[config.mk]
export PLATFORM = ihp-sg13g2
export DESIGN_NAME = mmio_uart_tx
export DESIGN_NICKNAME = d
export VERILOG_FILES = /design/src/rtl/mmio_uart_pkg.sv /design/src/rtl/byte_fifo.sv /design/src/rtl/mmio_uart_tx.sv
export SDC_FILE = /design/constraint.sdc
export NUM_CORES = 1
export LEC_CHECK = 0
export ABC_AREA = 1
export BUFFER_PORTS_ARGS = -buffer_cell sg13g2_buf_2
export CAP_MARGIN = 10
export CELL_PAD_IN_SITES_DETAIL_PLACEMENT = 0
export CELL_PAD_IN_SITES_GLOBAL_PLACEMENT = 1
export CORE_MARGIN = 25
export CORE_UTILIZATION = 39
export CTS_CLUSTER_SIZE = 4
export DETAILED_ROUTE_END_ITERATION = 10
export PLACE_DENSITY = 0.71
export SETUP_SLACK_MARGIN = 0.4
export SLEW_MARGIN = 20
export SYNTH_ARGS = -nofsm -noshare
export SYNTH_HDL_FRONTEND = slang
export SYNTH_HIERARCHICAL = 1
export SYNTH_SLANG_ARGS = --single-unit
[constraint.sdc]
create_clock -name clk -period 2.25 [get_ports clk]
set_clock_uncertainty 0.05 [all_clocks]
set_input_delay 0.1125 -clock clk [delete_from_list [all_inputs] [get_ports clk]]
set_output_delay 0.1125 -clock clk [all_outputs]
set_load 0.005 [all_outputs]
[src/rtl/mmio_uart_pkg.sv]
// Shared definitions for the memory-mapped UART transmitter.
//   - register offsets inside the 16-byte window
//   - STATUS register bit positions
//   - serialiser FSM state encoding
package mmio_uart_pkg;

  localparam logic [3:0] TXDATA_OFS = 4'h0;
  localparam logic [3:0] STATUS_OFS = 4'h4;
  localparam logic [3:0] BAUD_OFS   = 4'h8;

  localparam int STAT_BUSY  = 0;
  localparam int STAT_FULL  = 1;
  localparam int STAT_EMPTY = 2;
  localparam int STAT_OVF   = 3;

  typedef enum logic [1:0] {
    IDLE  = 2'd0,
    START = 2'd1,
    DATA  = 2'd2,
    STOP  = 2'd3
  } tx_state_t;

endpackage

[src/rtl/byte_fifo.sv]
// Synchronous FIFO with show-ahead read port.
// Ports:
//   clk, rst_n          clock, asynchronous active-low reset
//   push, push_data     write request and data
//   pop                 read request; pop_data is the head entry before the pop
//   full, empty         occupancy flags from registered state
// Handshake: push is accepted when the FIFO is not full, or when it is full
// and a pop is accepted in the same cycle (occupancy then stays at DEPTH).
// pop is accepted only when the FIFO is not empty. A refused push is simply
// dropped; the caller decides what to do about it.
module byte_fifo #(
  parameter int WIDTH = 8,
  parameter int DEPTH = 8
) (
  input  logic             clk,
  input  logic             rst_n,
  input  logic             push,
  input  logic [WIDTH-1:0] push_data,
  input  logic             pop,
  output logic [WIDTH-1:0] pop_data,
  output logic             full,
  output logic             empty
);

  localparam int AW = $clog2(DEPTH);
  localparam int CW = AW + 1;

  logic [WIDTH-1:0] mem_q [DEPTH];
  logic [AW-1:0]    wr_ptr_q, wr_ptr_d;
  logic [AW-1:0]    rd_ptr_q, rd_ptr_d;
  logic [CW-1:0]    count_q, count_d;
  logic             do_push, do_pop;

  assign full     = (count_q == CW'(DEPTH));
  assign empty    = (count_q == '0);
  assign do_pop   = pop & ~empty;
  assign do_push  = push & (~full | do_pop);
  assign pop_data = mem_q[rd_ptr_q];

  // Pointers wrap naturally because DEPTH is a power of two.
  always_comb begin
    wr_ptr_d = wr_ptr_q;
    rd_ptr_d = rd_ptr_q;
    count_d  = count_q;
    if (do_push) wr_ptr_d = wr_ptr_q + AW'(1);
    if (do_pop)  rd_ptr_d = rd_ptr_q + AW'(1);
    case ({do_push, do_pop})
      2'b10:   count_d = count_q + CW'(1);
      2'b01:   count_d = count_q - CW'(1);
      default: count_d = count_q;
    endcase
  end

  always_ff @(posedge clk or negedge rst_n) begin
    if (!rst_n) begin
      wr_ptr_q <= '0;
      rd_ptr_q <= '0;
      count_q  <= '0;
    end else begin
      wr_ptr_q <= wr_ptr_d;
      rd_ptr_q <= rd_ptr_d;
      count_q  <= count_d;
    end
  end

  // Storage needs no reset: an entry is only read after it has been written.
  always_ff @(posedge clk) begin
    if (do_push) mem_q[wr_ptr_q] <= push_data;
  end

endmodule

[src/rtl/mmio_uart_tx.sv]
// Memory-mapped 8N1 UART transmitter on the CPU data bus.
// Ports:
//   clk, reset                 clock, asynchronous active-low reset
//   memAddress, memWriteData   CPU byte address and write data
//   memWrite, byteMask         one-cycle write strobe, per-lane byte enables
//   memReadData                registered read data, zero outside the window
//   txd                        serial line, idles high
//   tx_irq                     high when nothing is queued or in flight
//   dbg_state                  serialiser FSM state
// Register map (offset = memAddress[3:0]):
//   0x0 TXDATA  write pushes byte lane 0 into the TX FIFO, reads 0
//   0x4 STATUS  {overflow, empty, full, busy}; writing 1 to bit 3 clears overflow
//   0x8 BAUD    bit period minus one, in clk cycles, per-lane writable
//   0xC reserved, reads 0
module mmio_uart_tx
  import mmio_uart_pkg::*;
#(
  parameter logic [31:0] BASE_ADDR   = 32'h0001_0000,
  parameter int          FIFO_DEPTH  = 8,
  parameter logic [15:0] DEFAULT_DIV = 16'd103
) (
  input  logic        clk,
  input  logic        reset,
  input  logic [31:0] memAddress,
  input  logic [31:0] memWriteData,
  input  logic        memWrite,
  input  logic [3:0]  byteMask,
  output logic [31:0] memReadData,
  output logic        txd,
  output logic        tx_irq,
  output tx_state_t   dbg_state
);

  // Bus decode
  logic       hit;
  logic [3:0] ofs;
  logic       wr_en;

  assign hit   = (memAddress[31:4] == BASE_ADDR[31:4]);
  assign ofs   = memAddress[3:0];
  assign wr_en = hit & memWrite;

  // Upper write lanes have no register behind them.
  logic unused_lanes;
  assign unused_lanes = ^{memWriteData[31:16], byteMask[3:2]};

  // FIFO interface
  logic       fifo_push, fifo_pop, fifo_full, fifo_empty;
  logic [7:0] fifo_data;

  assign fifo_push = wr_en & (ofs == TXDATA_OFS) & byteMask[0];

  byte_fifo #(
    .WIDTH (8),
    .DEPTH (FIFO_DEPTH)
  ) u_fifo (
    .clk       (clk),
    .rst_n     (reset),
    .push      (fifo_push),
    .push_data (memWriteData[7:0]),
    .pop       (fifo_pop),
    .pop_data  (fifo_data),
    .full      (fifo_full),
    .empty     (fifo_empty)
  );

  // Registers
  tx_state_t   state_q, state_d;
  logic [15:0] cnt_q, cnt_d;
  logic [15:0] baud_q, baud_d;
  logic [15:0] baud_lat_q, baud_lat_d;
  logic [7:0]  shift_q, shift_d;
  logic [2:0]  idx_q, idx_d;
  logic        txd_q, txd_d;
  logic        ovf_q, ovf_d;
  logic [31:0] rdata_q, rdata_d;

  logic busy;
  logic bit_done;

  assign busy        = (state_q != IDLE);
  assign bit_done    = (cnt_q == 16'd0);
  assign tx_irq      = fifo_empty & ~busy;
  assign txd         = txd_q;
  assign memReadData = rdata_q;
  assign dbg_state   = state_q;

  // CPU-visible register updates and read mux
  always_comb begin
    baud_d  = baud_q;
    ovf_d   = ovf_q;
    rdata_d = 32'd0;

    if (wr_en && (ofs == BAUD_OFS)) begin
      if (byteMask[0]) baud_d[7:0]  = memWriteData[7:0];
      if (byteMask[1]) baud_d[15:8] = memWriteData[15:8];
    end

    // A dropped byte in the same cycle as a clear leaves the flag set, so
    // the loss is never hidden.
    if (fifo_push && fifo_full && !fifo_pop) begin
      ovf_d = 1'b1;
    end else if (wr_en && (ofs == STATUS_OFS) && byteMask[0] &&
                 memWriteData[STAT_OVF]) begin
      ovf_d = 1'b0;
    end

    if (hit) begin
      case (ofs)
        STATUS_OFS: begin
          rdata_d[STAT_BUSY]  = busy;
          rdata_d[STAT_FULL]  = fifo_full;
          rdata_d[STAT_EMPTY] = fifo_empty;
          rdata_d[STAT_OVF]   = ovf_q;
        end
        BAUD_OFS: rdata_d = {16'd0, baud_q};
        default:  rdata_d = 32'd0;
      endcase
    end
  end

  // Serialiser FSM. txd is registered, so the value chosen here appears on
  // the line from the next edge; each state therefore sets up the level of
  // the bit that follows it.
  always_comb begin
    state_d    = state_q;
    cnt_d      = cnt_q;
    baud_lat_d = baud_lat_q;
    shift_d    = shift_q;
    idx_d      = idx_q;
    txd_d      = txd_q;
    fifo_pop   = 1'b0;

    case (state_q)
      IDLE: begin
        txd_d = 1'b1;
        if (!fifo_empty) begin
          fifo_pop   = 1'b1;
          shift_d    = fifo_data;
          baud_lat_d = baud_q;
          cnt_d      = baud_q;
          txd_d      = 1'b0;
          state_d    = START;
        end
      end

      START: begin
        if (bit_done) begin
          cnt_d   = baud_lat_q;
          idx_d   = 3'd0;
          txd_d   = shift_q[0];
          state_d = DATA;
        end else begin
          cnt_d = cnt_q - 16'd1;
        end
      end

      DATA: begin
        if (bit_done) begin
          cnt_d = baud_lat_q;
          if (idx_q == 3'd7) begin
            txd_d   = 1'b1;
            state_d = STOP;
          end else begin
            idx_d   = idx_q + 3'd1;
            shift_d = {1'b0, shift_q[7:1]};
            txd_d   = shift_q[1];
          end
        end else begin
          cnt_d = cnt_q - 16'd1;
        end
      end

      STOP: begin
        if (bit_done) begin
          // Chain straight into the next frame when data is waiting.
          if (!fifo_empty) begin
            fifo_pop   = 1'b1;
            shift_d    = fifo_data;
            baud_lat_d = baud_q;
            cnt_d      = baud_q;
            txd_d      = 1'b0;
            state_d    = START;
          end else begin
            txd_d   = 1'b1;
            state_d = IDLE;
          end
        end else begin
          cnt_d = cnt_q - 16'd1;
        end
      end

      default: begin
        txd_d   = 1'b1;
        state_d = IDLE;
      end
    endcase
  end

  always_ff @(posedge clk or negedge reset) begin
    if (!reset) begin
      state_q    <= IDLE;
      cnt_q      <= 16'd0;
      baud_q     <= DEFAULT_DIV;
      baud_lat_q <= DEFAULT_DIV;
      shift_q    <= 8'd0;
      idx_q      <= 3'd0;
      txd_q      <= 1'b1;
      ovf_q      <= 1'b0;
      rdata_q    <= 32'd0;
    end else begin
      state_q    <= state_d;
      cnt_q      <= cnt_d;
      baud_q     <= baud_d;
      baud_lat_q <= baud_lat_d;
      shift_q    <= shift_d;
      idx_q      <= idx_d;
      txd_q      <= txd_d;
      ovf_q      <= ovf_d;
      rdata_q    <= rdata_d;
    end
  end

endmodule

After elaboration in Yosys (flattened, before gate mapping)
Memories as Yosys holds them, arrays and structs flattened.
Cells that the tools add are included.
Storage, ports and cells
  bits in registers: 105
  bits in writable memories: 64
  input port bits: 71
  output and inout bits: 36
  logic and storage cells: 111
  memories kept: 1
Memory list
  u_fifo.mem_q: words 8, bits a word 8, rd ports 1, clocked after memory_dff 0, write ports 1, RTL line byte_fifo.sv:28  | logic [WIDTH-1:0] mem_q [DEPTH];
Cells by class
  add/subtract/negate cells: 6
  eq/ne operators: 16
  mux-type cells: 40
  bitwise gates (word level): 10
  reductions and logical operators: 25
Operators by type and width (number)
  16-bit 2-to-1 mux: 6
  16-bit case mux with 3 select lines: 1
  8-bit 2-to-1 mux: 4
  16-bit case mux with 2 select lines: 1
  28-bit by 13-bit equality test with 1-bit output, second input constant: 1
  8-bit case mux with 3 select lines: 1
  16-bit logical NOT: 1
  4-bit case mux with 2 select lines: 2
  16-bit by 1-bit subtractor with 16-bit output, second input constant: 1
  1-bit 2-to-1 mux: 12
  12-bit 2-to-1 mux: 1
  2-bit != test, second input constant: 6
  2-bit 2-to-1 mux: 5
  2-bit nonzero test: 5
  3-bit by 1-bit adder with 3-bit output, second input constant: 3
  3-bit 2-to-1 mux: 3
  4-bit equality test, second input constant: 2
  4-bit logical NOT: 2
  2-bit case mux with 4 select lines: 1
  4-bit AND reduction: 2
  1-bit bitwise AND: 6
  2-bit equality test, second input constant: 3
  1-bit logical AND: 6
  3-bit case mux with 2 select lines: 1
  16 further kinds: 21

Depth between registers and ports, before layout
Gate-level depths: netlist of the first run.
  depth in word-level cells: 9
  depth in mapped cells: 21
  depth with buffers taken out: 20

By module
The synthesis of the first run kept the hierarchy.
Modules (own cells, without submodules)
  mmio_uart_tx: times used 1, cells an instance 504, area an instance 7489.4 um^2, seq. area each 3870.1 um^2
  byte_fifo: times used 1, cells an instance 408, area an instance 6500.8 um^2, seq. area each 3625.2 um^2

Worst setup path before layout of the first run
OpenSTA, ideal clock, no wires.
  path kind: flip-flop to flip-flop
  start point: reg cnt_q[0]
  end point: mem u_fifo.mem_q[1][0]
  library setup time: 119 ps
  data arrival time: 2256 ps
  required time: 2081 ps
  setup slack: -175 ps
  stages on the path, launching flop included: 22
  buffers on the path: 1
  clock period less this slack: 2425 ps
  path through: dfrbpq_1 nor2_2 nand4_1 nor3_2 nand3_1 nor3_2 nand3_1 nor2_2 nand3_1 buf_4 nand2_2 nand2_2 inv_1 inv_1 nand3_1 nand2_2 nor2_2 inv_2 nor3_2 inv_4 nand2_1 nand2_1
Between the ends
  cells in the longest elaborated chain, start to end: 8
Ends and longest elaborated chain
  from (decl): RTL line mmio_uart_tx.sv:69  | logic [15:0] cnt_q, cnt_d;
  from (signal assigned): RTL line mmio_uart_tx.sv:213  | cnt_q <= cnt_d;
  16-bit logical NOT: RTL line mmio_uart_tx.sv:82  | assign bit_done = (cnt_q == 16'd0);
  1-bit 2-to-1 mux: RTL line mmio_uart_tx.sv:175  | if (bit_done) begin
  1-bit case mux with 2 select lines: RTL line mmio_uart_tx.sv:134  | case (state_q)
  via fifo_pop: RTL line mmio_uart_tx.sv:48  | logic fifo_push, fifo_pop, fifo_full, fifo_empty;
  1-bit bitwise AND: RTL line byte_fifo.sv:36  | assign do_pop = pop & ~empty;
  1-bit OR: RTL line byte_fifo.sv:37  | assign do_push = push & (~full | do_pop);
  1-bit bitwise AND: RTL line byte_fifo.sv:37
  1-bit 2-to-1 mux: RTL line byte_fifo.sv:68  | if (do_push) mem_q[wr_ptr_q] <= push_data;
  1-bit 2-to-1 mux (implied by the code): RTL line byte_fifo.sv:68
  to (decl): RTL line byte_fifo.sv:28
The timed path passes the listed nets, and every way through them passes these cells.

Worst setup path after layout of the first run
  start point: reg cnt_q[0]
  end point: reg cnt_q[12]
Between the ends
  cells in the longest elaborated chain, start to end: 3
  elaborated cells on any way between the ends: 5
  classes of those cells: add/sub: 1; mux: 3; reduce/logical: 1
Ends and longest elaborated chain (RTL line)
  16-bit by 1-bit subtractor with 16-bit output or 16-bit logical NOT (tied branches)
  16-bit 2-to-1 mux (on tied branches): mmio_uart_tx.sv:148, mmio_uart_tx.sv:159, mmio_uart_tx.sv:175
  16-bit case mux with 3 select lines *: mmio_uart_tx.sv:134
  via cnt_d[12]: mmio_uart_tx.sv:69
Mark *: on every way through the listed nets, which the timed path passes. The rest lies on a longest branch.
A chain may end at the register's enable or synchronous reset.

==> results of run 1 <==
## through the flow
step           setup slack, ns  hold slack (ns)  TNS (ns)  util [%]  cells
2_1_floorplan           -0.114            0.144     -4.63         -    990
3_3_place_gp            0.0942            0.223         0      45.0   1106
3_5_place_dp            0.0632            0.228         0      45.0   1106
4_1_cts                 0.0606           0.0156         0      52.0   1216
5_1_grt                 -0.216           0.0261    -10.91      54.6   1236
6_report               -0.0495           0.0324    -0.455      54.6   1236
## layer usage
layer,GRT usage (%),routed length (um),vias up
Metal1,-,-,3683
Metal2,17.4,16700,3067
Metal3,11.3,13300,119
Metal4,0,848,0
Metal5,0,0,-
## state kept, by name (all words and copies together) (netlist names)
register and cells:
u_fifo/count_q 4, shift_q 8, u_fifo/mem_q 64, u_fifo/wr_ptr_q 3
baud_q 16, baud_lat_q 16, txd 1, ovf_q 1
dbg_state 2, idx_q 3, cnt_q 16, u_fifo/rd_ptr_q 3
memReadData 16
## report_power, final
part | internal, mW | switching [mW]
sequential | 3.66 | 0.000000551
clock | 2.12 | 0.936
combinational | 0.0499 | 0.0747
## how the worst max path moves through the flow
stage	start	endpoint	slack (ns)	cells after the start
final	cnt_q[0]	cnt_q[12]	-0.05	26
after global routing	cnt_q[0]	u_fifo/mem_q[0][7]	-0.22	21
after CTS	cnt_q[0]	u_fifo/mem_q[3][3]	0.06	20
after detailed placement	cnt_q[0]	u_fifo/mem_q[5][6]	0.06	22
after global placement	cnt_q[0]	u_fifo/mem_q[1][6]	0.09	22
after floorplan	cnt_q[0]	u_fifo/mem_q[1][0]	-0.11	21
## placed cells by master (no fill, tap or decap), types with 53 or more instances in the layout
master	n
nand2_1	157
dfrbpq_1	152
nand2_2	108
o21ai_1	104
buf_1	93
buf_2	86
inv_1	81
tiehi	64
buf_8	63
nand3_1	53
## worst register-to-register path: stages (launching register included)
cell and delay (ns):
dfrbpq_2 0.18, nor2_2 0.06, nand4_1 0.15, nor3_2 0.12, nand3_1 0.10, buf_4 0.10
nor3_2 0.08, buf_1 0.09, buf_1 0.06, buf_1 0.06, buf_1 0.06, buf_1 0.07
buf_1 0.08, buf_2 0.08, buf_2 0.07, buf_2 0.07, buf_1 0.06, buf_1 0.07
buf_1 0.06, buf_1 0.06, buf_1 0.06, buf_1 0.06, buf_2 0.09, a21oi_2 0.05
nand2b_1 0.08, nand2_1 0.04, nand3_1 0.05
## area by class of cell
class / instances / area (sq um)
clock inverter: 7 / 38.1
clock buffer: 50 / 1510
fill: 1951 / 15900
tie: 80 / 581
multi-input combinational: 614 / 5920
sequential: 153 / 7500
inverter: 85 / 530
timing repair buffer: 247 / 3010
## kinds of logic (layout without fill, tap and decap cells)
family,count (synthesis),in the layout,share of synthesized area [%]
buffers and inverters,143,389,7.00
AO/OA/AOI/OAI,162,162,11.4
multiplexers,19,19,2.46
XOR/XNOR,12,12,1.25
flip-flops,153,153,53.6
AND/OR/NAND/NOR,421,421,24.2
other,2,80,0.104
## repair_timing
item | 4_1_cts | 5_1_grt
endpoints found under the hold margin | 52 | 0
pin swaps | 12 | 43
setup endpoints to repair | 110 | 120
setup buffers | 29 | 20
hold buffers | 24 | 0
resized for setup | 57 | 125
==> results.md, run 1 <==
- Worst Max-Slew Pin Slew: 0.528 ns
- Critical path arrival: roughly 2.5 ns
- Synth Warn #: 4
- FMAX: 435 MHz
- Largest stage delay, worst path: 0.18 ns
- Post-synthesis sequential area ratio: 53.6%
- Initial Util: around 40%
- Top fanout value on the critical path: 3
- Top cells by area, synth: dfrbpq_1, nand2_1, o21ai_1
- RSZ-0062 raised after global routing: true
- CTS root buf: buf_8
- Max-fanout violation count: 1
- Ant. Diodes: 0
- Outcome: finished, violations left
- PnR worst setup slack: -0.0495 ns
- Top-count cell post-synth: nand2_1
- HP Class: in -> reg
- First-pass GRT wire length: 46300 um
- Dpl hpwl: 22600 um
- Core box area: 34900 sq um
- Final Cycle Share: 102%
- Hold Crit Depth: 4
- Failing checks: max-fanout violations, negative setup slack
- Routed wire length per instance: 25.0 um
- Final instance area: between 15000 and 20000 sq um
- PnR Total Power: 6.84 mW
- Post-DP Area: around 16000 sq um
- Flop2flop setup slack: -0.05 ns
- Final GP Congestion: 0.497
- Final setup fails: 32
- Hold Crit Start: memAddress[0]
- Chip Height: roughly 240 um
- Vias/cell: 5.56
- Relative slew slack: between 70% and 80%
- Boundary pin count: 107
- PD cells: 358 nW/um^2
- Yosys cell types: 28
- All-Layer GR Usage: under 10%
- Max-cap viol count: 0
- Tap Count: 0
- Layout area overhead: 36.4%
- Commonest cells post-synth: nand2_1, dfrbpq_1, o21ai_1
- Share of post-route cells with drive strength above 1: 26.1%
- Post-Syn Area: 14000 sq um
- CTS tree: done
- VDD IR max: 16.4 mV
- CP Launch Type: flip-flop
- Hold endpoint: memReadData[3]
- Post-synth top area share: 53.6%
- Gate Count Post-Synth: 912
- DR DRC count: 0
- Clock slew at reported path FFs: 0.03 ns
- CP endpoint kind: flip-flop
- Row cnt: 49
- Hold violation total from the final report: 0
- Yosys top cell by area: dfrbpq_1
- Post-synthesis area per instance: 15.3 sq um
- DIE AREA: 57300 sq um
- Clock Latency Late Sink: 0.37 ns
- Main synth FF type: dfrbpq_1
- Critical-path top delay cell: dfrbpq_2
- Top cell by count, worst path: buf_1
- Pre-antenna DRT Iters: 6
- Antenna-violating nets left: 0
- Synthesized flop and latch total: 153
- RR Endpoint: cnt_q[12]
- CTS max path bufs: 3
- FF-to-FF path depth: 26
- Initial antenna violation count: 0
- Nets: 1301
- Min cycle time layout: 2.30 ns
- Final Max Tran Viols: 0
- CP Buf/Inv Count: 17
- PortBufs: 72
- RR Startpoint: cnt_q[0]
- Leak Pwr: 1120 nW
- TritonCTS Buffers: 49
- DR iter-0 viols: 359
- Remaining Overflow, GRT: 0
- Clock sink count: about 150
- WS Path Type: reg -> reg
- Vias in the first global route: 6969
- H-tree depth: 5
- Worst EP required: 2.45 ns
- Final WL: around 31000 um
- Pin count of the biggest net entering global routing: 17
- Detailed-route via count: around 7000
- CP top delay family: buffers and inverters
- Chip width: 239 um
(Power assumes the default switching activity.)
==> run 2, diff against run 1 <==
Settings changed: ABC_AREA 1 to not set, PLACE_DENSITY 0.71 to 0.68.
==> results.md, run 2 <==
- Synthesized flop and latch total: 153 (unchanged)
- Initial antenna violation count: 0 (unchanged)
- Critical path arrival: 1.97 ns (-0.53 ns)
- FF-to-FF path depth: 11 (-58%)
- Boundary pin count: 107 (unchanged)
- DIE AREA: 58500 sq um (+2.1%)
- Layout Cells excl Fill: 938 (-24%)
- Leak Pwr: 1270 nW (+13%)
- HP Class: in -> reg
- Remaining Overflow, GRT: 0 (unchanged)
- Yosys top cell by area: dfrbpq_1
- CP Launch Point: cnt_q[3]
- Clock sink count: 153 (unchanged)
- Seq pwr share: 53.7% (+0.2 points)
- Post-Syn Area: 14400 sq um (+2.7%)
- Pre-antenna DRT Iters: 4 (-2)
- Post-synthesis sequential area ratio: 52.2% (-1.4 points)
- PD cells: 387 nW/um^2 (+7.8%)
- Post-DP Area: 15400 sq um (-1.9%)
- Row cnt: 50 (+2.0%)
- Largest stage delay, worst path: 0.21 ns (+0.03 ns)
- Final GP Congestion: 0.500 (+0.50%)
- Hold violation total from the final report: 0 (unchanged)
- DR iter-0 viols: 272 (-24%)
- Net switching power: 987 uW (-2.3%)
- Placed cells: 845 (-24%)
- Top fanout value on the critical path: 8 (+5)
- Post-synth top area share: 52.2% (-1.4 points)
- Share of post-route cells with drive strength above 1: 17.5% (-8.6 points)
- Chip Height: 242 um (+1.1%)
- DR DRC count: 0 (unchanged)
- Dpl ws: 0.114 ns (+0.0506 ns)
- Core box area: 36100 sq um (+3.3%)
- Setup TNS: 0 ns (+0.455 ns)
- Top-count cell post-synth: dfrbpq_1
- Antenna-violating nets left: 0 (unchanged)
- Detail Route Metal3 WL: 11600 um (-13%)
- Routed wire length per instance: 30.5 um (+22%)
- Cell Chain, Critical Path: nor4_2, and3_1, and4_1, nor2_2, inv_2, inv_4, nand3_1, buf_2, nand4_1, buf_8, mux2_1
- Clock Latency Late Sink: 0.37 ns (about the same)
- Clock slew at reported path FFs: 0.03 ns (about the same)
- WS Path Type: reg -> reg
- VDD IR max: 5.24 mV (-68%)
- Flop2flop setup slack: 0.47 ns (+0.52 ns)
- Max-cap viol count: 0 (unchanged)
- Clock power share: 44.6% (about the same)
- PortBufs: 72 (unchanged)
- CP endpoint kind: flip-flop
- Final WL: 28600 um (-7.1%)
- Yosys cell types: 38 (+36%)
- All-Layer GR Usage: 6.50% (-0.52 points)
- Failing checks: max-fanout violations
- RR Startpoint: cnt_q[3]
- Max reg flops: 64 (unchanged)
- Vias/cell: 6.15 (+11%)
- Most common cell after layout, fill and taps aside: dfrbpq_1
- Commonest cells post-synth: dfrbpq_1, mux2_1, buf_1
- Wl on Metal2: 16200 um (-2.7%)
- Hold Crit Start: memAddress[16]
- Net Sw Frac: 14.5% (-0.29 points)
- CP Launch Type: flip-flop
- Min cycle time layout: 1.78 ns (-0.524 ns)
- Ant. Diodes: 0 (unchanged)
- Relative slew slack: 84.5% (+5.5 points)
- Top cells by area, synth: dfrbpq_1, mux2_1, mux4_1
- H-tree depth: 5 (unchanged)
- CTS max path bufs: 3 (unchanged)
- Pint: 5.83 mW (about the same)
- Critical-path top delay cell: and4_1
- Chip width: 242 um (+1.1%)
- CTS tree: done
- CTS root buf: buf_8
- Detailed-route via count: 5769 (-16%)
- Main synth FF type: dfrbpq_1
- Final Cycle Share: 78.9% (-23 points)
- Final instance area: 17600 sq um (-7.6%)
- Register bank with the most flops: u_fifo/mem_q
- Vias in the first global route: 6073 (-13%)
- RSZ-0062 raised after global routing: true
- Final setup fails: 0 (-100%)
- Hold Crit Depth: 4 (unchanged)
- Commonest non-fill, non-tap cells in the layout: dfrbpq_1, mux2_1, buf_2
- Synth Warn #: 4 (unchanged)
- Nets: 1003 (-23%)
- Gate Count Post-Synth: 687 (-25%)
- Metal4 wire len: 803 um (-5.3%)
- Final Max Tran Viols: 0 (unchanged)
- Tap Count: 0 (unchanged)
- TritonCTS Buffers: 49 (unchanged)
- Logic gate share of total power: 1.7% (about the same)
- FMAX: 563 MHz (+29%)
- Post-synthesis area per instance: 20.9 sq um (+36%)
- Worst EP required: 2.45 ns (about the same)
- Dpl hpwl: 21400 um (-5.5%)
- PnR worst setup slack: 0.474 ns (+0.524 ns)
- Max-fanout violation count: 1 (unchanged)
- Layout area overhead: 22.8%
- Outcome: finished, violations left
- Worst Max-Slew Pin Slew: 0.389 ns (-0.138 ns)
- Pin count of the biggest net entering global routing: 17 (unchanged)
- Initial Util: 39.8% (-0.25 points)
- First-pass GRT wire length: 43600 um (-5.9%)
run 2: changes by cell type after synthesis, sizes merged, moves of 10 or more:
cell / delta
nand2: -252
mux2: +115
o21ai: -71
inv: -62
nand3: -34
mux4: +16
and2: +13
buf: +10
run 2: timing repair:
action | in CTS | in global routing
gates resized for setup | 9 | 28
hold buffers | 22 | 0
setup buffers | 6 | 8
pin swaps | 4 | 6
setup endpoints to repair | 71 | 85
gates cloned | 0 | 0
endpoints found under the hold margin | 27 | 0
run 2: cell type report:
type | instances | area (sq um)
Fill cell | 2034 | 18500
Timing Repair Buffer | 184 | 1830
Inverter | 23 | 132
Sequential cell | 153 | 7510
Clock inverter | 7 | 38.1
Clock buffer | 50 | 1510
Tie cell | 80 | 581
Multi-Input combinational cell | 441 | 6040
run 2: cells by family (layout without fill, tap and decap cells):
kind of cell | after synthesis | in the layout | share of synthesized area (%)
and+or+nand+nor | 185 | 185 | 12.3
DFF | 153 | 153 | 52.2
muxes | 150 | 150 | 21.2
buffers and inverters | 91 | 264 | 5.96
AOI/OAI and AO/OA | 86 | 86 | 6.26
xor gates and xnor gates | 20 | 20 | 2.02
other | 2 | 80 | 0.101
run 2: layer usage:
metal	global-route usage (%)	part of all wire (%)
Metal4	0.223	2.8
Metal5	0	0
Metal3	9.62	41
Metal2	17.0	57
run 2: power by group through the flow:
stage               Clock (mW)  Sequential, mW  Combinational (mW)
global placement             0            3.69              0.0883
finish                    3.04            3.66               0.116
floorplan                    0            3.69              0.0227
detailed placement           0            3.69              0.0913
global route              3.21            3.66               0.130
CTS                       3.08            3.66               0.114
run 2: worst max-delay path: cells and delay by family, from the launching register on:
kind	cells	cell delay (ns)
buffers and inverters	4	0.36
flip-flops	1	0.19
multiplexers	1	0.14
AND/OR/NAND/NOR	6	0.90
run 2: final timing paths:
path                                 endpoint
max in group asynchronous      baud_lat_q[10]
setup reg to reg           u_fifo/mem_q[6][3]
hold reg to reg            u_fifo/rd_ptr_q[2]
min in group asynchronous            idx_q[0]
setup / recovery           u_fifo/mem_q[6][3]
hold / removal                 memReadData[1]
run 2: through the flow:
stage	power, mW	utilization (%)	hold WS [ns]
after floorplan	3.71	-	0.160
after global placement	3.78	42.8	0.219
after detailed placement	3.78	42.8	0.227
after CTS	6.85	48.3	0.0375
after global routing	7.00	48.9	0.0698
final	6.82	48.9	0.0623
==> run 3, diff against run 2 <==
Clock period 2.25 ns to 1.5 ns, I/O delays scaled along.
==> results.md, run 3 (synthesis results as in run 2) <==
- Routed wire length per instance: 29.4 um (-3.8%)
- RR Endpoint: cnt_q[12]
- VDD IR max: 13.8 mV (+160%)
- H-tree depth: 5 (unchanged)
- PD cells: 534 nW/um^2 (+38%)
- Setup TNS: -11.20 ns (-11.20 ns)
- Vias in the first global route: 6562 (+8.1%)
- CTS root buf: buf_8
- WS Path Type: reg -> reg
- TritonCTS Buffers: 49 (unchanged)
- Tap Count: 0 (unchanged)
- Row cnt: 50 (unchanged)
- Clock Latency Late Sink: 0.38 ns (about the same)
- Ant. Diodes: 0 (unchanged)
- Worst Max-Slew Pin Slew: 0.282 ns (-0.107 ns)
- FMAX: 593 MHz (+5.2%)
- Share of post-route cells with drive strength above 1: 23.1% (+5.6 points)
- Wl on Metal2: 17100 um (+5.2%)
- Clock sink count: 153 (unchanged)
- Layout Cells excl Fill: 1034 (+10%)
- Commonest non-fill, non-tap cells in the layout: dfrbpq_1, mux2_1, buf_1
- Seq pwr share: 53.4% (-0.3 points)
- Worst EP required: 1.67 ns (-0.78 ns)
- Max-fanout violation count: 1 (unchanged)
- CTS tree: done
- HP Class: in -> reg
- CP Buf/Inv Count: 7 (+3)
- Clock power share: 44.8% (+0.2 points)
- Fin util: 53.3% (+4.5 points)
- Top sig layer: Metal4
- All-Layer GR Usage: 6.87% (+0.38 points)
- Metal4 wire len: 532 um (-34%)
- Critical path capture point: cnt_q[12]
- Failing checks: max-fanout violations, negative setup slack
- Final WL: 30400 um (+6.0%)
- WP depth: 12 (+1)
- Placed cells: 904 (+7.0%)
- CP Launch Type: flip-flop
- Chip Height: 242 um (unchanged)
- RSZ-0062 raised after global routing: true
- Largest stage delay, worst path: 0.19 ns (-0.02 ns)
- DIE AREA: 58500 sq um (unchanged)
- Relative slew slack: 88.7% (+4.3 points)
- Hold violation total from the final report: 0 (unchanged)
- Cell Chain, Critical Path: nor4_2, buf_1, buf_1, buf_1, buf_2, buf_2, nand3_1, buf_2, buf_8, nor3_2, o21ai_1, a221oi_1
- Final setup fails: 97 (+97)
- Logic gate share of total power: 1.8% (about the same)
- Final Cycle Share: 112% (+34 points)
- Remaining Overflow, GRT: 0 (unchanged)
- Register bank with the most flops: u_fifo/mem_q
- DR DRC count: 0 (unchanged)
- Dpl hpwl: 22400 um (+4.6%)
- Max-cap viol count: 0 (unchanged)
- CTS max path bufs: 3 (unchanged)
- CP Launch Point: cnt_q[7]
- Initial antenna violation count: 0 (unchanged)
- Nets: 1098 (+9.5%)
- Max reg flops: 64 (unchanged)
- Critical-path top delay cell: dfrbpq_2
- First-pass GRT wire length: 46300 um (+6.0%)
- Most common cell after layout, fill and taps aside: dfrbpq_1
- Antenna-violating nets left: 0 (unchanged)
- Clock slew at reported path FFs: 0.03 ns (about the same)
- Critical path arrival: 1.86 ns (-0.11 ns)
- CP endpoint kind: flip-flop
- Pre-antenna DRT Iters: 4 (unchanged)
- PortBufs: 72 (unchanged)
- RR Startpoint: cnt_q[7]
- Outcome: finished, violations left
- Detail Route Metal3 WL: 12800 um (+9.9%)
- Final Max Tran Viols: 0 (unchanged)
- Top fanout value on the critical path: 3 (-5)
- Min cycle time layout: 1.69 ns (-0.0885 ns)
- Vias/cell: 6.06 (-1.5%)
- Boundary pin count: 107 (unchanged)
- Net switching power: 1.52 mW (+54%)
- Hold Crit Start: memAddress[3]
- Pin count of the biggest net entering global routing: 17 (unchanged)
- Core box area: 36100 sq um (unchanged)
- Pint: 8.76 mW (+50%)
- FF-to-FF path depth: 12 (+1)
- Detailed-route via count: 6266 (+8.6%)
- PnR worst setup slack: -0.187 ns (-0.661 ns)
- Chip width: 242 um (unchanged)
- Flop2flop setup slack: -0.19 ns (-0.66 ns)
- Net Sw Frac: 14.8% (+0.29 points)
- Final GP Congestion: 0.499 (about the same)
- Leak Pwr: 1200 nW (-5.2%)
- Layout area overhead: 34.0%
- CP top delay family: buffers and inverters
- DR iter-0 viols: 247 (-9.2%)
- Initial Util: 39.8% (unchanged)
-- run 3: changes by cell type in the layout (fill, tap and decap cells not counted), moves of 5 or more --
cell,change
buf_2,+17
buf_1,+42
buf_8,+28
nor4_1,-7
nor2_1,-5
nor3_2,+5
nor2_2,+5
buf_16,+6
nor4_2,+7
nor3_1,-5
-- run 3: how the worst min path moves through the flow --
stage | slack (ns) | cells after the start | to
after floorplan | 0.12 | 0 | baud_lat_q[0]
after global placement | 0.22 | 2 | baud_q[12]
after detailed placement | 0.22 | 2 | baud_q[12]
after CTS | 0.03 | 6 | memReadData[0]
after global routing | 0.03 | 4 | baud_q[0]
final | 0.05 | 5 | memReadData[1]
-- run 3: worst reg2reg max path, stage delays in order, from the launching register on --
cell	delay (ns)
dfrbpq_2	0.19
nor4_2	0.17
buf_1	0.11
buf_1	0.07
buf_1	0.07
buf_2	0.07
buf_2	0.07
nand3_1	0.14
buf_2	0.14
buf_8	0.08
nor3_2	0.13
o21ai_1	0.10
a221oi_1	0.13
-- run 3: cell type report --
cell class | instances | area, sq um
Tie cell | 80 | 581
Timing Repair Buffer | 279 | 3260
Multi-Input combinational cell | 441 | 6190
Clock inverter | 7 | 38.1
Inverter | 23 | 156
Fill cell | 1933 | 16900
Sequential cell | 153 | 7500
Clock buffer | 51 | 1520
-- run 3: timing repair --
action / CTS / global route
pin swaps: 36 / 17
setup buffers: 29 / 20
endpoints found under the setup margin: 124 / 152
hold buffers: 24 / 0
endpoints found under the hold margin: 42 / 0
resized for setup: 92 / 35
-- run 3: stage by stage --
stage / setup WS [ns] / total power [mW] / hold WS (ns) / area [sq um]
CTS: -0.147 / 10.3 / 0.0283 / 18900
global placement: -0.175 / 5.67 / 0.217 / 16100
floorplan: -0.330 / 5.57 / 0.122 / 15100
finish: -0.187 / 10.3 / 0.0470 / 19300
detailed placement: -0.180 / 5.68 / 0.218 / 16100
global route: -0.315 / 10.5 / 0.0250 / 19300
-- run 3: power by group through the flow --
stage | Clock [mW] | Combinational (mW) | Sequential, mW
3_5_place_dp | 0 | 0.143 | 5.53
5_1_grt | 4.84 | 0.209 | 5.49
3_3_place_gp | 0 | 0.140 | 5.53
4_1_cts | 4.65 | 0.176 | 5.49
6_report | 4.60 | 0.186 | 5.49
2_1_floorplan | 0 | 0.0347 | 5.54
-- run 3: layer usage --
metal	vias up	track usage, %
Metal1	3221	-
Metal2	2926	17.6
Metal3	119	10.7
Metal4	0	0
Metal5	-	0
